$ cat src/rtl/apb_master_if.sv
// rtl/apb_master_if.sv - command/response handshake and APB requester signal bundle
interface apb_master_if #(
   parameter int ADDR_W = 32,
   parameter int DATA_W = 32
) ();
   logic              cmd_valid;
   logic              cmd_ready;
   logic              cmd_write;
   logic [ADDR_W-1:0] cmd_addr;
   logic [DATA_W-1:0] cmd_wdata;

   logic              rsp_valid;
   logic              rsp_ready;
   logic [DATA_W-1:0] rsp_rdata;
   logic              rsp_err;
   logic              rsp_timeout;

   logic              PSEL;
   logic              PENABLE;
   logic              PWRITE;
   logic [ADDR_W-1:0] PADDR;
   logic [DATA_W-1:0] PWDATA;
   logic [DATA_W-1:0] PRDATA;
   logic              PREADY;
   logic              PSLVERR;

   modport master (
      input  cmd_valid, cmd_write, cmd_addr, cmd_wdata, rsp_ready,
      input  PRDATA, PREADY, PSLVERR,
      output cmd_ready, rsp_valid, rsp_rdata, rsp_err, rsp_timeout,
      output PSEL, PENABLE, PWRITE, PADDR, PWDATA
   );

   modport slave (
      output cmd_valid, cmd_write, cmd_addr, cmd_wdata, rsp_ready,
      output PRDATA, PREADY, PSLVERR,
      input  cmd_ready, rsp_valid, rsp_rdata, rsp_err, rsp_timeout,
      input  PSEL, PENABLE, PWRITE, PADDR, PWDATA
   );
endinterface

$ cat src/rtl/apb_master.sv
// rtl/apb_master.sv - single-outstanding APB requester driven by a command/response handshake
module apb_master #(
   parameter int ADDR_W  = 32,
   parameter int DATA_W  = 32,
   parameter int TIMEOUT = 16
) (
   input  logic         PCLK,
   input  logic         PRSTn,
   apb_master_if.master bus
);
   localparam int CNT_W = (TIMEOUT < 2) ? 1 : $clog2(TIMEOUT + 1);

   typedef enum logic [1:0] {IDLE, SETUP, ACCESS, RESP} state_t;

   state_t           state;
   logic [CNT_W-1:0] wait_cnt;
   logic             timeout_hit;

   // Fires on the ACCESS cycle whose stall would bring the counter to TIMEOUT
   assign timeout_hit = (TIMEOUT != 0) && ((32'(wait_cnt) + 32'd1) >= 32'(TIMEOUT));

   always_ff @(posedge PCLK or negedge PRSTn) begin
      if (!PRSTn) begin
         state           <= IDLE;
         wait_cnt        <= '0;
         bus.cmd_ready   <= 1'b0;
         bus.rsp_valid   <= 1'b0;
         bus.rsp_rdata   <= {DATA_W{1'b0}};
         bus.rsp_err     <= 1'b0;
         bus.rsp_timeout <= 1'b0;
         bus.PSEL        <= 1'b0;
         bus.PENABLE     <= 1'b0;
         bus.PWRITE      <= 1'b0;
         bus.PADDR       <= {ADDR_W{1'b0}};
         bus.PWDATA      <= {DATA_W{1'b0}};
      end else begin
         case (state)
            IDLE: begin
               if (bus.cmd_ready && bus.cmd_valid) begin
                  bus.cmd_ready <= 1'b0;
                  bus.PSEL      <= 1'b1;
                  bus.PENABLE   <= 1'b0;
                  bus.PWRITE    <= bus.cmd_write;
                  bus.PADDR     <= bus.cmd_addr;
                  // Reads leave the previous write data on the bus
                  if (bus.cmd_write) begin
                     bus.PWDATA <= bus.cmd_wdata;
                  end
                  state <= SETUP;
               end else begin
                  bus.cmd_ready <= 1'b1;
               end
            end
            SETUP: begin
               bus.PENABLE <= 1'b1;
               wait_cnt    <= '0;
               state       <= ACCESS;
            end
            ACCESS: begin
               if (bus.PREADY) begin
                  bus.PSEL        <= 1'b0;
                  bus.PENABLE     <= 1'b0;
                  bus.rsp_valid   <= 1'b1;
                  bus.rsp_err     <= bus.PSLVERR;
                  bus.rsp_timeout <= 1'b0;
                  bus.rsp_rdata   <= (!bus.PWRITE && !bus.PSLVERR) ? bus.PRDATA : {DATA_W{1'b0}};
                  state           <= RESP;
               end else if (timeout_hit) begin
                  bus.PSEL        <= 1'b0;
                  bus.PENABLE     <= 1'b0;
                  bus.rsp_valid   <= 1'b1;
                  bus.rsp_err     <= 1'b1;
                  bus.rsp_timeout <= 1'b1;
                  bus.rsp_rdata   <= {DATA_W{1'b0}};
                  state           <= RESP;
               end else if (wait_cnt != {CNT_W{1'b1}}) begin
                  wait_cnt <= wait_cnt + 1'b1;
               end
            end
            RESP: begin
               // cmd_ready rises only after the response leaves, so no back-to-back accept
               if (bus.rsp_ready) begin
                  bus.rsp_valid <= 1'b0;
                  bus.cmd_ready <= 1'b1;
                  state         <= IDLE;
               end
            end
            default: state <= IDLE;
         endcase
      end
   end
endmodule

$ cat src/flat_wrapper.sv
// flat-port wrapper written by rule: the top's interface ports become plain ports
module apb_master_flat 
#(
   parameter int ADDR_W  = 32,
   parameter int DATA_W  = 32,
   parameter int TIMEOUT = 16
)
  (PCLK, PRSTn, bus_cmd_valid, bus_cmd_write, bus_cmd_addr, bus_cmd_wdata, bus_rsp_ready, bus_PRDATA, bus_PREADY, bus_PSLVERR, bus_cmd_ready, bus_rsp_valid, bus_rsp_rdata, bus_rsp_err, bus_rsp_timeout, bus_PSEL, bus_PENABLE, bus_PWRITE, bus_PADDR, bus_PWDATA);
  apb_master_if #(.ADDR_W(ADDR_W), .DATA_W(DATA_W)) bus_i ();
  input  logic PCLK;
  input  logic PRSTn;
  input wire logic [$bits(bus_i.cmd_valid)-1:0] bus_cmd_valid;
  input wire logic [$bits(bus_i.cmd_write)-1:0] bus_cmd_write;
  input wire logic [$bits(bus_i.cmd_addr)-1:0] bus_cmd_addr;
  input wire logic [$bits(bus_i.cmd_wdata)-1:0] bus_cmd_wdata;
  input wire logic [$bits(bus_i.rsp_ready)-1:0] bus_rsp_ready;
  input wire logic [$bits(bus_i.PRDATA)-1:0] bus_PRDATA;
  input wire logic [$bits(bus_i.PREADY)-1:0] bus_PREADY;
  input wire logic [$bits(bus_i.PSLVERR)-1:0] bus_PSLVERR;
  output wire logic [$bits(bus_i.cmd_ready)-1:0] bus_cmd_ready;
  output wire logic [$bits(bus_i.rsp_valid)-1:0] bus_rsp_valid;
  output wire logic [$bits(bus_i.rsp_rdata)-1:0] bus_rsp_rdata;
  output wire logic [$bits(bus_i.rsp_err)-1:0] bus_rsp_err;
  output wire logic [$bits(bus_i.rsp_timeout)-1:0] bus_rsp_timeout;
  output wire logic [$bits(bus_i.PSEL)-1:0] bus_PSEL;
  output wire logic [$bits(bus_i.PENABLE)-1:0] bus_PENABLE;
  output wire logic [$bits(bus_i.PWRITE)-1:0] bus_PWRITE;
  output wire logic [$bits(bus_i.PADDR)-1:0] bus_PADDR;
  output wire logic [$bits(bus_i.PWDATA)-1:0] bus_PWDATA;
  assign bus_i.cmd_valid = bus_cmd_valid;
  assign bus_i.cmd_write = bus_cmd_write;
  assign bus_i.cmd_addr = bus_cmd_addr;
  assign bus_i.cmd_wdata = bus_cmd_wdata;
  assign bus_i.rsp_ready = bus_rsp_ready;
  assign bus_i.PRDATA = bus_PRDATA;
  assign bus_i.PREADY = bus_PREADY;
  assign bus_i.PSLVERR = bus_PSLVERR;
  assign bus_cmd_ready = bus_i.cmd_ready;
  assign bus_rsp_valid = bus_i.rsp_valid;
  assign bus_rsp_rdata = bus_i.rsp_rdata;
  assign bus_rsp_err = bus_i.rsp_err;
  assign bus_rsp_timeout = bus_i.rsp_timeout;
  assign bus_PSEL = bus_i.PSEL;
  assign bus_PENABLE = bus_i.PENABLE;
  assign bus_PWRITE = bus_i.PWRITE;
  assign bus_PADDR = bus_i.PADDR;
  assign bus_PWDATA = bus_i.PWDATA;
  apb_master #(.ADDR_W(ADDR_W), .DATA_W(DATA_W), .TIMEOUT(TIMEOUT)) u_core (.PCLK(PCLK), .PRSTn(PRSTn), .bus(bus_i));
endmodule
$ cat config.mk
export PLATFORM = asap7
export DESIGN_NAME = apb_master_flat
export DESIGN_NICKNAME = d
export VERILOG_FILES = /design/src/rtl/apb_master_if.sv /design/src/rtl/apb_master.sv /design/src/flat_wrapper.sv
export SDC_FILE = /design/constraint.sdc
export NUM_CORES = 1
export LEC_CHECK = 0
export BUFFER_PORTS_ARGS = -buffer_cell BUFx4_ASAP7_75t_R
export CAP_MARGIN = 5
export CORE_ASPECT_RATIO = 2
export CORE_UTILIZATION = 51
export CORNER = TC
export DETAILED_ROUTE_END_ITERATION = 16
export GPL_TIMING_DRIVEN = 1
export HOLD_SLACK_MARGIN = 15.0
export PLACE_DENSITY = 0.82
export SLEW_MARGIN = 10
export SYNTH_ARGS = -nofsm -noshare
export SYNTH_HDL_FRONTEND = slang
export SYNTH_SLANG_ARGS = --single-unit
$ cat constraint.sdc
# times in ps, capacitances in fF
create_clock -name PCLK -period 280 [get_ports PCLK]
set_clock_uncertainty 5 [all_clocks]
set_input_delay 42 -clock PCLK [delete_from_list [all_inputs] [get_ports PCLK]]
set_output_delay 42 -clock PCLK [all_outputs]
set_load 10 [all_outputs]
==> impl_metrics.json, run 1 <==
{
  "drive_gt1_share_pct": 45.1,
  "final_cell_mix": "BUFx4, BUFx2, INVx1",
  "hpwl_mm": 1.42,
  "r2r_end": "u_core.bus.rsp_rdata[5]",
  "hold_viol_final": 0,
  "critPathLaunchType": "flop",
  "ys_warn_count": 1,
  "wl_per_cell_um": 1.92,
  "pin_count": 206,
  "gp_congestion": 0.563,
  "grt_pass1_wl_mm": 3.23,
  "syn_inst": 491,
  "final_cell_area_um2": 113,
  "switching_share_pct": 49.1,
  "total_power_uw": 2800,
  "cts.sinks": 110,
  "placed_area_um2": 101,
  "first_pass_iters": 4,
  "yosysSeqAreaShare_pct": 57.8,
  "clock_latency_ps": 69,
  "maxSlewHeadroom_pct": 50.3,
  "rows": 61,
  "p_leak_uw": 0.0866,
  "final_cell_count_no_fill": 1071,
  "p_seq_share_pct": 28.4,
  "route.detailed.drc": 0,
  "fp.dieW_um": 10.4,
  "rsz0062_at_grt": "false",
  "core_area_um2": 138,
  "path_max_fanout": 6,
  "path_clk_slew_ps": 32,
  "grt_use_total_pct": 12.8,
  "vias_per_cell": 5.99,
  "hold_class": "primary input to flop",
  "pwr-share-clk_pct": 9.5,
  "nNetsFinal": 1047,
  "peakVddDrop_mv": 9.69,
  "grt_pass1_vias": 6346,
  "io_buffers": 205,
  "ys_seq_elements": 110,
  "cts_inserted_buffers": 9,
  "globalRoutem2Util_pct": 22.8,
  "dp_cells": 916,
  "fmax_mhz": 3630,
  "design.die.area_um2": 196,
  "drtIter0Drc": 205,
  "grt_util_m4_pct": 3.38,
  "syn_to_final_growth_pct": 56.3,
  "syn_avg_cell_area_um2": 0.147,
  "r2r_cells": 5,
  "p_switching_uw": 1380,
  "p_comb_share_pct": 62.0,
  "die_height_um": 18.8,
  "period_minus_slack_ps": 275,
  "fin_crit_sh_pct": 98.3,
  "pwr_density_cell_nw_per_um2": 24800,
  "rr_startpoint": "u_core.wait_cnt[3]",
  "synthesis.area_um2": 72.1,
  "worstSetupPathType": "flop to flop",
  "finalMaxSlewViolations": 0,
  "reg2reg_slack_ps": 5,
  "setup_tns_ps": 0,
  "totalWireLength_mm": 2.06,
  "grt_max_degree": 42,
  "diodes": 0,
  "crit_path_end": "u_core.bus.rsp_rdata[5]",
  "htree_levels": 3,
  "overflow": 0,
  "cts_tree": "built",
  "status": "completed",
  "busiest_layer": "M3",
  "intPower_uw": 1430,
  "start_util_pct": 52.3,
  "endpoint_kind": "flop",
  "required_ps": 325,
  "clk_path_buf_depth": 2,
  "cp-startpoint": "u_core.wait_cnt[3]",
  "max-cap-violations": 0,
  "crit_arrival_ps": 321,
  "worst_pin_slew_ps": 159,
  "gr-usage-m3_pct": 30.4,
  "finalSetupViolations": 0,
  "clock_tree.root_cell": "BUFx4",
  "synthDistinctLibCells": 29,
  "num_vias": 6415,
  "final_common_cell": "BUFx4",
  "antenna_left": 0,
  "final_core_util_pct": 81.8
}
-- worst max-delay path, stage by stage, from the launching register on --
cell and delay, ps:
DFFASRHQNx1 68, OR4x2 61, NAND3x2 36, BUFx2 35, AND4x1 34, AO21x2 18
-- per-stage QoR --
stage | worst slack, ps | hold slack [ps]
6_report | 4.64 | 21.5
5_1_grt | 0.614 | 17.2
4_1_cts | 2.00 | 20.4
3_5_place_dp | -3.48 | 52.2
3_3_place_gp | 5.24 | 52.4
2_1_floorplan | 11.4 | 15.8
-- how the worst min path moves through the flow --
stage               depth (start not counted)  slack [ps]                       end          startpoint
finish                                      4          21  u_core.bus.rsp_rdata[14]      bus_PRDATA[14]
global route                                4          17     u_core.bus.PWDATA[16]   bus_cmd_wdata[16]
CTS                                         4          20     u_core.bus.PWDATA[16]   bus_cmd_wdata[16]
detailed placement                          1          52        u_core.bus.rsp_err  u_core.bus.rsp_err
global placement                            1          52        u_core.bus.rsp_err  u_core.bus.rsp_err
floorplan                                   0          16       u_core.bus.PADDR[0]               PRSTn
-- cell type report --
class / count / area [um^2]
repair buffers: 363 / 33.1
tie cells: 110 / 4.81
multi-input cells: 237 / 22.7
flip-flops and latches: 110 / 41.7
fillers: 553 / 25.1
inverters: 113 / 4.96
well taps: 122 / 3.56
clock inverters: 4 / 0.452
clock buffers: 12 / 1.47
-- cells by family (layout without fill, tap and decap cells) --
logic type / count (synthesis) / count (layout) / share of synthesized area [%]
AOI/OAI and AO/OA: 113 / 113 / 15.0
xor gates and xnor gates: 1 / 1 / 0.222
buffers and inverters: 144 / 492 / 10.9
DFF: 110 / 110 / 57.8
other: 1 / 110 / 0.0606
and+or+nand+nor: 122 / 123 / 16.0
-- sequential cells by signal (all words and copies together) (netlist names), 2 cells and up --
| name | flops |
|---|---|
| u_core.bus.PADDR | 32 |
| u_core.bus.PWDATA | 32 |
| u_core.bus.rsp_rdata | 32 |
| u_core.state | 2 |
| u_core.wait_cnt | 5 |
-- layer usage --
| layer | vias up | routed length [um] |
|---|---|---|
| M7 | - | 0 |
| M6 | 0 | 0 |
| M5 | 0 | 129 |
| M4 | 131 | 195 |
| M3 | 577 | 1170 |
| M2 | 3341 | 563 |
| M1 | 2366 | - |
-- what timing repair did --
action                                  in CTS  in global routing
resized for setup                            0                  1
endpoints found under the setup margin      16                 16
pin swaps                                    1                  1
gates cloned                                 1                  0
hold buffers                               136                  0
setup buffers                                0                  2
endpoints found under the hold margin      135                  0
-- Yosys cell counts --
master,instances,area (um^2)
AND2x2,4,0.350
AOI21x1,3,0.350
INVx1,112,4.90
AOI22x1,1,0.146
AND3x1,36,3.15
NOR2x1,36,3.15
AND4x2,3,0.350
OAI21x1,1,0.117
NAND2x2,1,0.146
DFFASRHQNx1,110,41.7
NAND2x1,3,0.262
BUFx3,14,1.22
INVx2,1,0.0583
BUFx2,10,0.729
AO21x2,29,2.96
NAND3x2,1,0.292
OA21x2,2,0.204
BUFx6f,6,0.875
BUFx4,1,0.102
XNOR2x2,1,0.160
OR4x2,2,0.233
OA211x2,4,0.467
TIEHIx1,1,0.0437
AO221x1,2,0.292
AND4x1,30,3.06
AND5x1,1,0.117
AO21x1,70,6.12
OR3x1,5,0.437
OA22x2,1,0.146
-- power groups by stage --
| stage | Sequential, uW | Combinational (uW) | Clock, uW |
|---|---|---|---|
| final | 796 | 1740 | 267 |
| after global routing | 805 | 1780 | 279 |
| after CTS | 794 | 1730 | 267 |
| after detailed placement | 809 | 1690 | 0 |
| after global placement | 805 | 1670 | 0 |
| after floorplan | 799 | 1230 | 0 |
(Power assumes the default switching activity.)
==> run 2, diff against run 1 <==
CORE_UTILIZATION = 55   (was 51)
PLACE_DENSITY = 0.87   (was 0.82)
clock period = 320 ps   (was 280 ps; I/O delays follow)
==> run 2 against run 1 <==
Compared with the run above: maximum frequency shrank 10%; sequential power shrank 11%; register-to-register slack gained 8 ps; die area shrank 6.2%; critical endpoint is now u_core.bus.rsp_rdata[24].
==> impl_metrics.json, run 2 (synthesized netlist as in run 1, its figures left out) <==
{
  "status": "completed",
  "finalSetupViolations": 0,
  "design.die.area_um2": 184,
  "worstSetupPathType": "flop to flop",
  "overflow": 0,
  "hold_depth": 3,
  "crit_arrival_ps": 353,
  "fmax_mhz": 3250,
  "fin_crit_sh_pct": 96.1,
  "path_max_fanout": 13,
  "max_stage_delay_ps": 76,
  "drive_gt1_share_pct": 43.7,
  "drtIter0Drc": 173,
  "grt_pass1_vias": 6319,
  "cts.sinks": 110,
  "cpLargestDelayFamily": "simple AND/OR/NAND/NOR gates",
  "wl_per_cell_um": 2.03,
  "r2r_end": "u_core.bus.rsp_rdata[24]",
  "required_ps": 365,
  "path_cells": "OR4x2 -> NAND3x2 -> BUFx3 -> AND4x1 -> AO21x2",
  "peakVddDrop_mv": 7.05,
  "final_cell_area_um2": 110,
  "hp-start": "bus_cmd_addr[16]",
  "clock_tree.root_cell": "BUFx4",
  "core_area_um2": 128,
  "nNetsFinal": 1024,
  "final_cell_mix": "BUFx4, BUFx2, INVx1",
  "num_vias": 6445,
  "final_cell_count_no_fill": 1043,
  "critPathLaunchType": "flop",
  "start_util_pct": 56.3,
  "hold_path_end": "u_core.bus.PADDR[16]",
  "grt_max_degree": 54,
  "antenna_left": 0,
  "route.detailed.drc": 0,
  "final_common_cell": "BUFx4",
  "hold_viol_final": 0,
  "cts_inserted_buffers": 9,
  "endpoint_kind": "flop",
  "path_clk_slew_ps": 33,
  "clock_latency_ps": 67,
  "top_regs": "u_core.bus.PADDR (32), u_core.bus.PWDATA (32), u_core.bus.rsp_rdata (32)",
  "rr_startpoint": "u_core.wait_cnt[1]",
  "vias_per_cell": 6.18,
  "reg2reg_slack_ps": 12,
  "fp.dieW_um": 10.1,
  "io_buffers": 205,
  "syn_to_final_growth_pct": 53.0,
  "htree_levels": 3,
  "die_height_um": 18.2,
  "fill_cells": 472,
  "diodes": 0,
  "rsz0062_at_grt": "false",
  "maxSlewHeadroom_pct": 51.7,
  "pin_count": 206,
  "totalWireLength_mm": 2.12,
  "grt_use_total_pct": 13.6,
  "pwr_density_cell_nw_per_um2": 21900,
  "max-cap-violations": 0,
  "placed_area_um2": 99.8,
  "dp_cells": 906,
  "slowest_stage": "DFFASRHQNx1",
  "gp_congestion": 0.563,
  "clk_path_buf_depth": 2,
  "setup_tns_ps": 0,
  "rows": 59,
  "hold_class": "primary input to flop",
  "finalMaxSlewViolations": 0,
  "grt_pass1_wl_mm": 3.13,
  "period_minus_slack_ps": 308,
  "first_pass_iters": 4,
  "cts_tree": "built",
  "worst_pin_slew_ps": 155,
  "p_leak_uw": 0.0835,
  "hpwl_mm": 1.42,
  "whs_ps": 18.0,
  "r2r_cells": 5,
  "critPathBufInv": 1
}
run 2: changes by cell type in the layout (fill, tap and decap cells not counted), sizes merged:
cell	before	now
BUF	375	351
run 2: worst max-delay path by stage:
stage	from	end	slack [ps]	cells past startpoint
4_1_cts	u_core.wait_cnt[1]	u_core.bus.rsp_rdata[11]	9	5
6_report	u_core.wait_cnt[1]	u_core.bus.rsp_rdata[24]	12	5
3_3_place_gp	u_core.wait_cnt[1]	u_core.bus.rsp_rdata[11]	22	5
2_1_floorplan	u_core.bus.cmd_ready	u_core.bus.PADDR[10]	51	6
3_5_place_dp	u_core.wait_cnt[1]	u_core.bus.rsp_rdata[11]	12	5
5_1_grt	u_core.wait_cnt[1]	u_core.bus.rsp_rdata[24]	8	5
run 2: report_power, final:
group,leakage [uW],internal (uW),switching (uW)
clock,0.00191,74.1,132
combinational,0.0637,527,976
sequential,0.0179,610,94.7
total,0.0835,1210,1200
run 2: worst register-to-register path: cells and delay by family (launching register included):
kind	cells	stage delay (ps)
AOI/OAI and AO/OA	1	20
DFF	1	76
and+or+nand+nor	3	147
buffers and inverters	1	45
run 2: final cells by class:
class                   count  area, um^2  area share (%)
well taps                 118        3.44            3.12
flip-flops and latches    110        41.7            37.8
multi-input cells         237        22.7            20.5
clock inverters             4       0.379           0.344
inverters                 113        4.96            4.49
tie cells                 110        4.81            4.36
clock buffers              11        1.20            1.08
repair buffers            340        31.2            28.3
run 2: stage by stage:
| step | util (%) | power, uW | worst slack (ps) |
|---|---|---|---|
| finish | 86.1 | 2410 | 12.4 |
| global route | 86.1 | 2470 | 7.91 |
| CTS | 84.7 | 2390 | 8.83 |
| detailed placement | 77.9 | 2170 | 12.1 |
| global placement | 77.9 | 2150 | 21.9 |
| floorplan | - | 1780 | 51.4 |
run 2: per-layer routing:
layer	routed length, um	GRT usage, %	vias to the layer above
M1	-	-	2319
M6	0	0	0
M4	237	4.37	146
M3	1170	30.7	622
M5	162	7.41	0
M7	0	0	-
M2	546	23.8	3358
run 2: what timing repair did:
| action | 4_1_cts | 5_1_grt |
|---|---|---|
| setup endpoints to repair | 0 | 10 |
| setup buffers | 0 | 0 |
| hold buffers | 98 | 23 |
| endpoints found under the hold margin | 137 | 23 |
| resized for setup | 0 | 0 |
==> run 3, diff against run 2 <==
CORE_UTILIZATION = 51   (was 55)
GPL_ROUTABILITY_DRIVEN = 0   (was default)
PLACE_DENSITY = 0.82   (was 0.87)
clock period = 305 ps   (was 320 ps; I/O delays follow)
==> run 3 against run 2 <==
Compared with the run above: first-iteration DRC count grew 11%; clock power grew 9%; sequential power grew 4.1%.
==> impl_metrics.json, run 3 (synthesized netlist as in run 1, its figures left out) <==
{
  "status": "completed",
  "worstSetupPathType": "flop to flop",
  "whs_ps": 18.6,
  "critPathBufInv": 2,
  "antenna_left": 0,
  "critPathLaunchType": "flop",
  "rows": 61,
  "hold_viol_final": 0,
  "peakVddDrop_mv": 8.79,
  "worst_pin_slew_ps": 212,
  "p_leak_uw": 0.0855,
  "drtIter0Drc": 192,
  "pin_count": 206,
  "setup_tns_ps": 0,
  "finalMaxSlewViolations": 0,
  "die_height_um": 18.8,
  "htree_levels": 3,
  "clock_latency_ps": 68,
  "hpwl_mm": 1.42,
  "cpLargestDelayFamily": "simple AND/OR/NAND/NOR gates",
  "diodes": 0,
  "cts_resized": 0,
  "path_clk_slew_ps": 32,
  "placed_area_um2": 100,
  "design.die.area_um2": 196,
  "max_stage_delay_ps": 75,
  "r2r_end": "u_core.bus.rsp_err",
  "final_cell_mix": "BUFx4, BUFx2, INVx1",
  "fmax_mhz": 3420,
  "totalWireLength_mm": 2.03,
  "grt_pass1_vias": 6218,
  "cts_inserted_buffers": 9,
  "maxSlewHeadroom_pct": 33.7,
  "reg2reg_slack_ps": 12,
  "grt_pass1_wl_mm": 3.12,
  "final_common_cell": "BUFx4",
  "period_minus_slack_ps": 293,
  "overflow": 0,
  "crit_arrival_ps": 337,
  "final_cell_area_um2": 112,
  "fill_cells": 574,
  "clock_tree.root_cell": "BUFx4",
  "rsz0062_at_grt": "false",
  "r2r_cells": 6,
  "finalSetupViolations": 0,
  "path_max_fanout": 16,
  "cts.sinks": 110,
  "io_buffers": 205,
  "core_area_um2": 138,
  "top_regs": "u_core.bus.PADDR (32), u_core.bus.PWDATA (32), u_core.bus.rsp_rdata (32)",
  "route.detailed.drc": 0,
  "endpoint_kind": "flop",
  "syn_to_final_growth_pct": 55.4,
  "slowest_stage": "DFFASRHQNx1",
  "fin_crit_sh_pct": 95.9,
  "hold_class": "primary input to flop",
  "rr_startpoint": "u_core.wait_cnt[2]",
  "grt_max_degree": 50,
  "num_vias": 6393,
  "grt_use_total_pct": 12.3,
  "crit_cells": 6,
  "first_pass_iters": 3,
  "drive_gt1_share_pct": 44.8,
  "vias_per_cell": 6.01,
  "max-cap-violations": 0,
  "wl_per_cell_um": 1.90,
  "cp-startpoint": "u_core.wait_cnt[2]",
  "total_power_uw": 2540,
  "crit_path_end": "u_core.bus.rsp_err",
  "pwr_density_cell_nw_per_um2": 22700,
  "clk_path_buf_depth": 2,
  "nNetsFinal": 1040,
  "required_ps": 350,
  "start_util_pct": 52.3,
  "cts_tree": "built",
  "path_cells": "OR4x2 -> NAND3x2 -> BUFx6f -> NAND2x2 -> BUFx3 -> AOI22x1",
  "final_core_util_pct": 81.3,
  "fp.dieW_um": 10.4
}
==> run 3: area by class of cell <==
type | count | area (um^2) | share of cell area, %
timing repair buffer | 357 | 32.7 | 29.2
clock inverter | 5 | 0.714 | 0.637
multi-input combinational | 236 | 22.5 | 20.1
inverter | 113 | 4.96 | 4.42
sequential | 110 | 41.7 | 37.2
clock buffer | 11 | 1.17 | 1.04
tap | 122 | 3.56 | 3.17
tie | 110 | 4.81 | 4.29
==> run 3: where the power goes <==
part | switching, uW | internal (uW)
clock | 147 | 78.3
sequential | 93.6 | 640
combinational | 1020 | 562
total | 1260 | 1280
==> run 3: stage by stage <==
stage / worst slack (ps) / instances
finish: 12.4 / 1064
global route: 3.83 / 1064
global placement: 22.2 / 913
detailed placement: 13.6 / 913
floorplan: 36.4 / 600
CTS: 8.34 / 1056
==> run 3: tightest hold or removal path: cells and delay by family <==
family                 cells  cell delay (ps)
AO/OA/AOI/OAI              2               26
buffers and inverters      1               21
AND/OR/NAND/NOR            2               17
==> run 3: worst min-delay path by stage <==
stage                             startpoint                      to  slack, ps  cells after the start
after CTS                    bus_cmd_addr[3]     u_core.bus.PADDR[3]         15                      3
after global routing              bus_PREADY  u_core.bus.rsp_timeout         17                      3
after floorplan                        PRSTn     u_core.bus.PADDR[0]         20                      0
final                          bus_cmd_valid    u_core.bus.cmd_ready         19                      5
after detailed placement  u_core.bus.rsp_err      u_core.bus.rsp_err         53                      1
after global placement    u_core.bus.rsp_err      u_core.bus.rsp_err         52                      1
==> run 3: repair_timing <==
action                     4_1_cts  5_1_grt
setup buffers                    0        3
setup endpoints to repair        0        7
hold buffers                   127        5
hold endpoints to repair       143        5
==> run 3: per-layer routing <==
layer	wire length, um	track usage [%]
M7	0	0
M6	0	0
M5	139	5.77
M4	201	3.36
M3	1120	28.1
M2	567	22.4
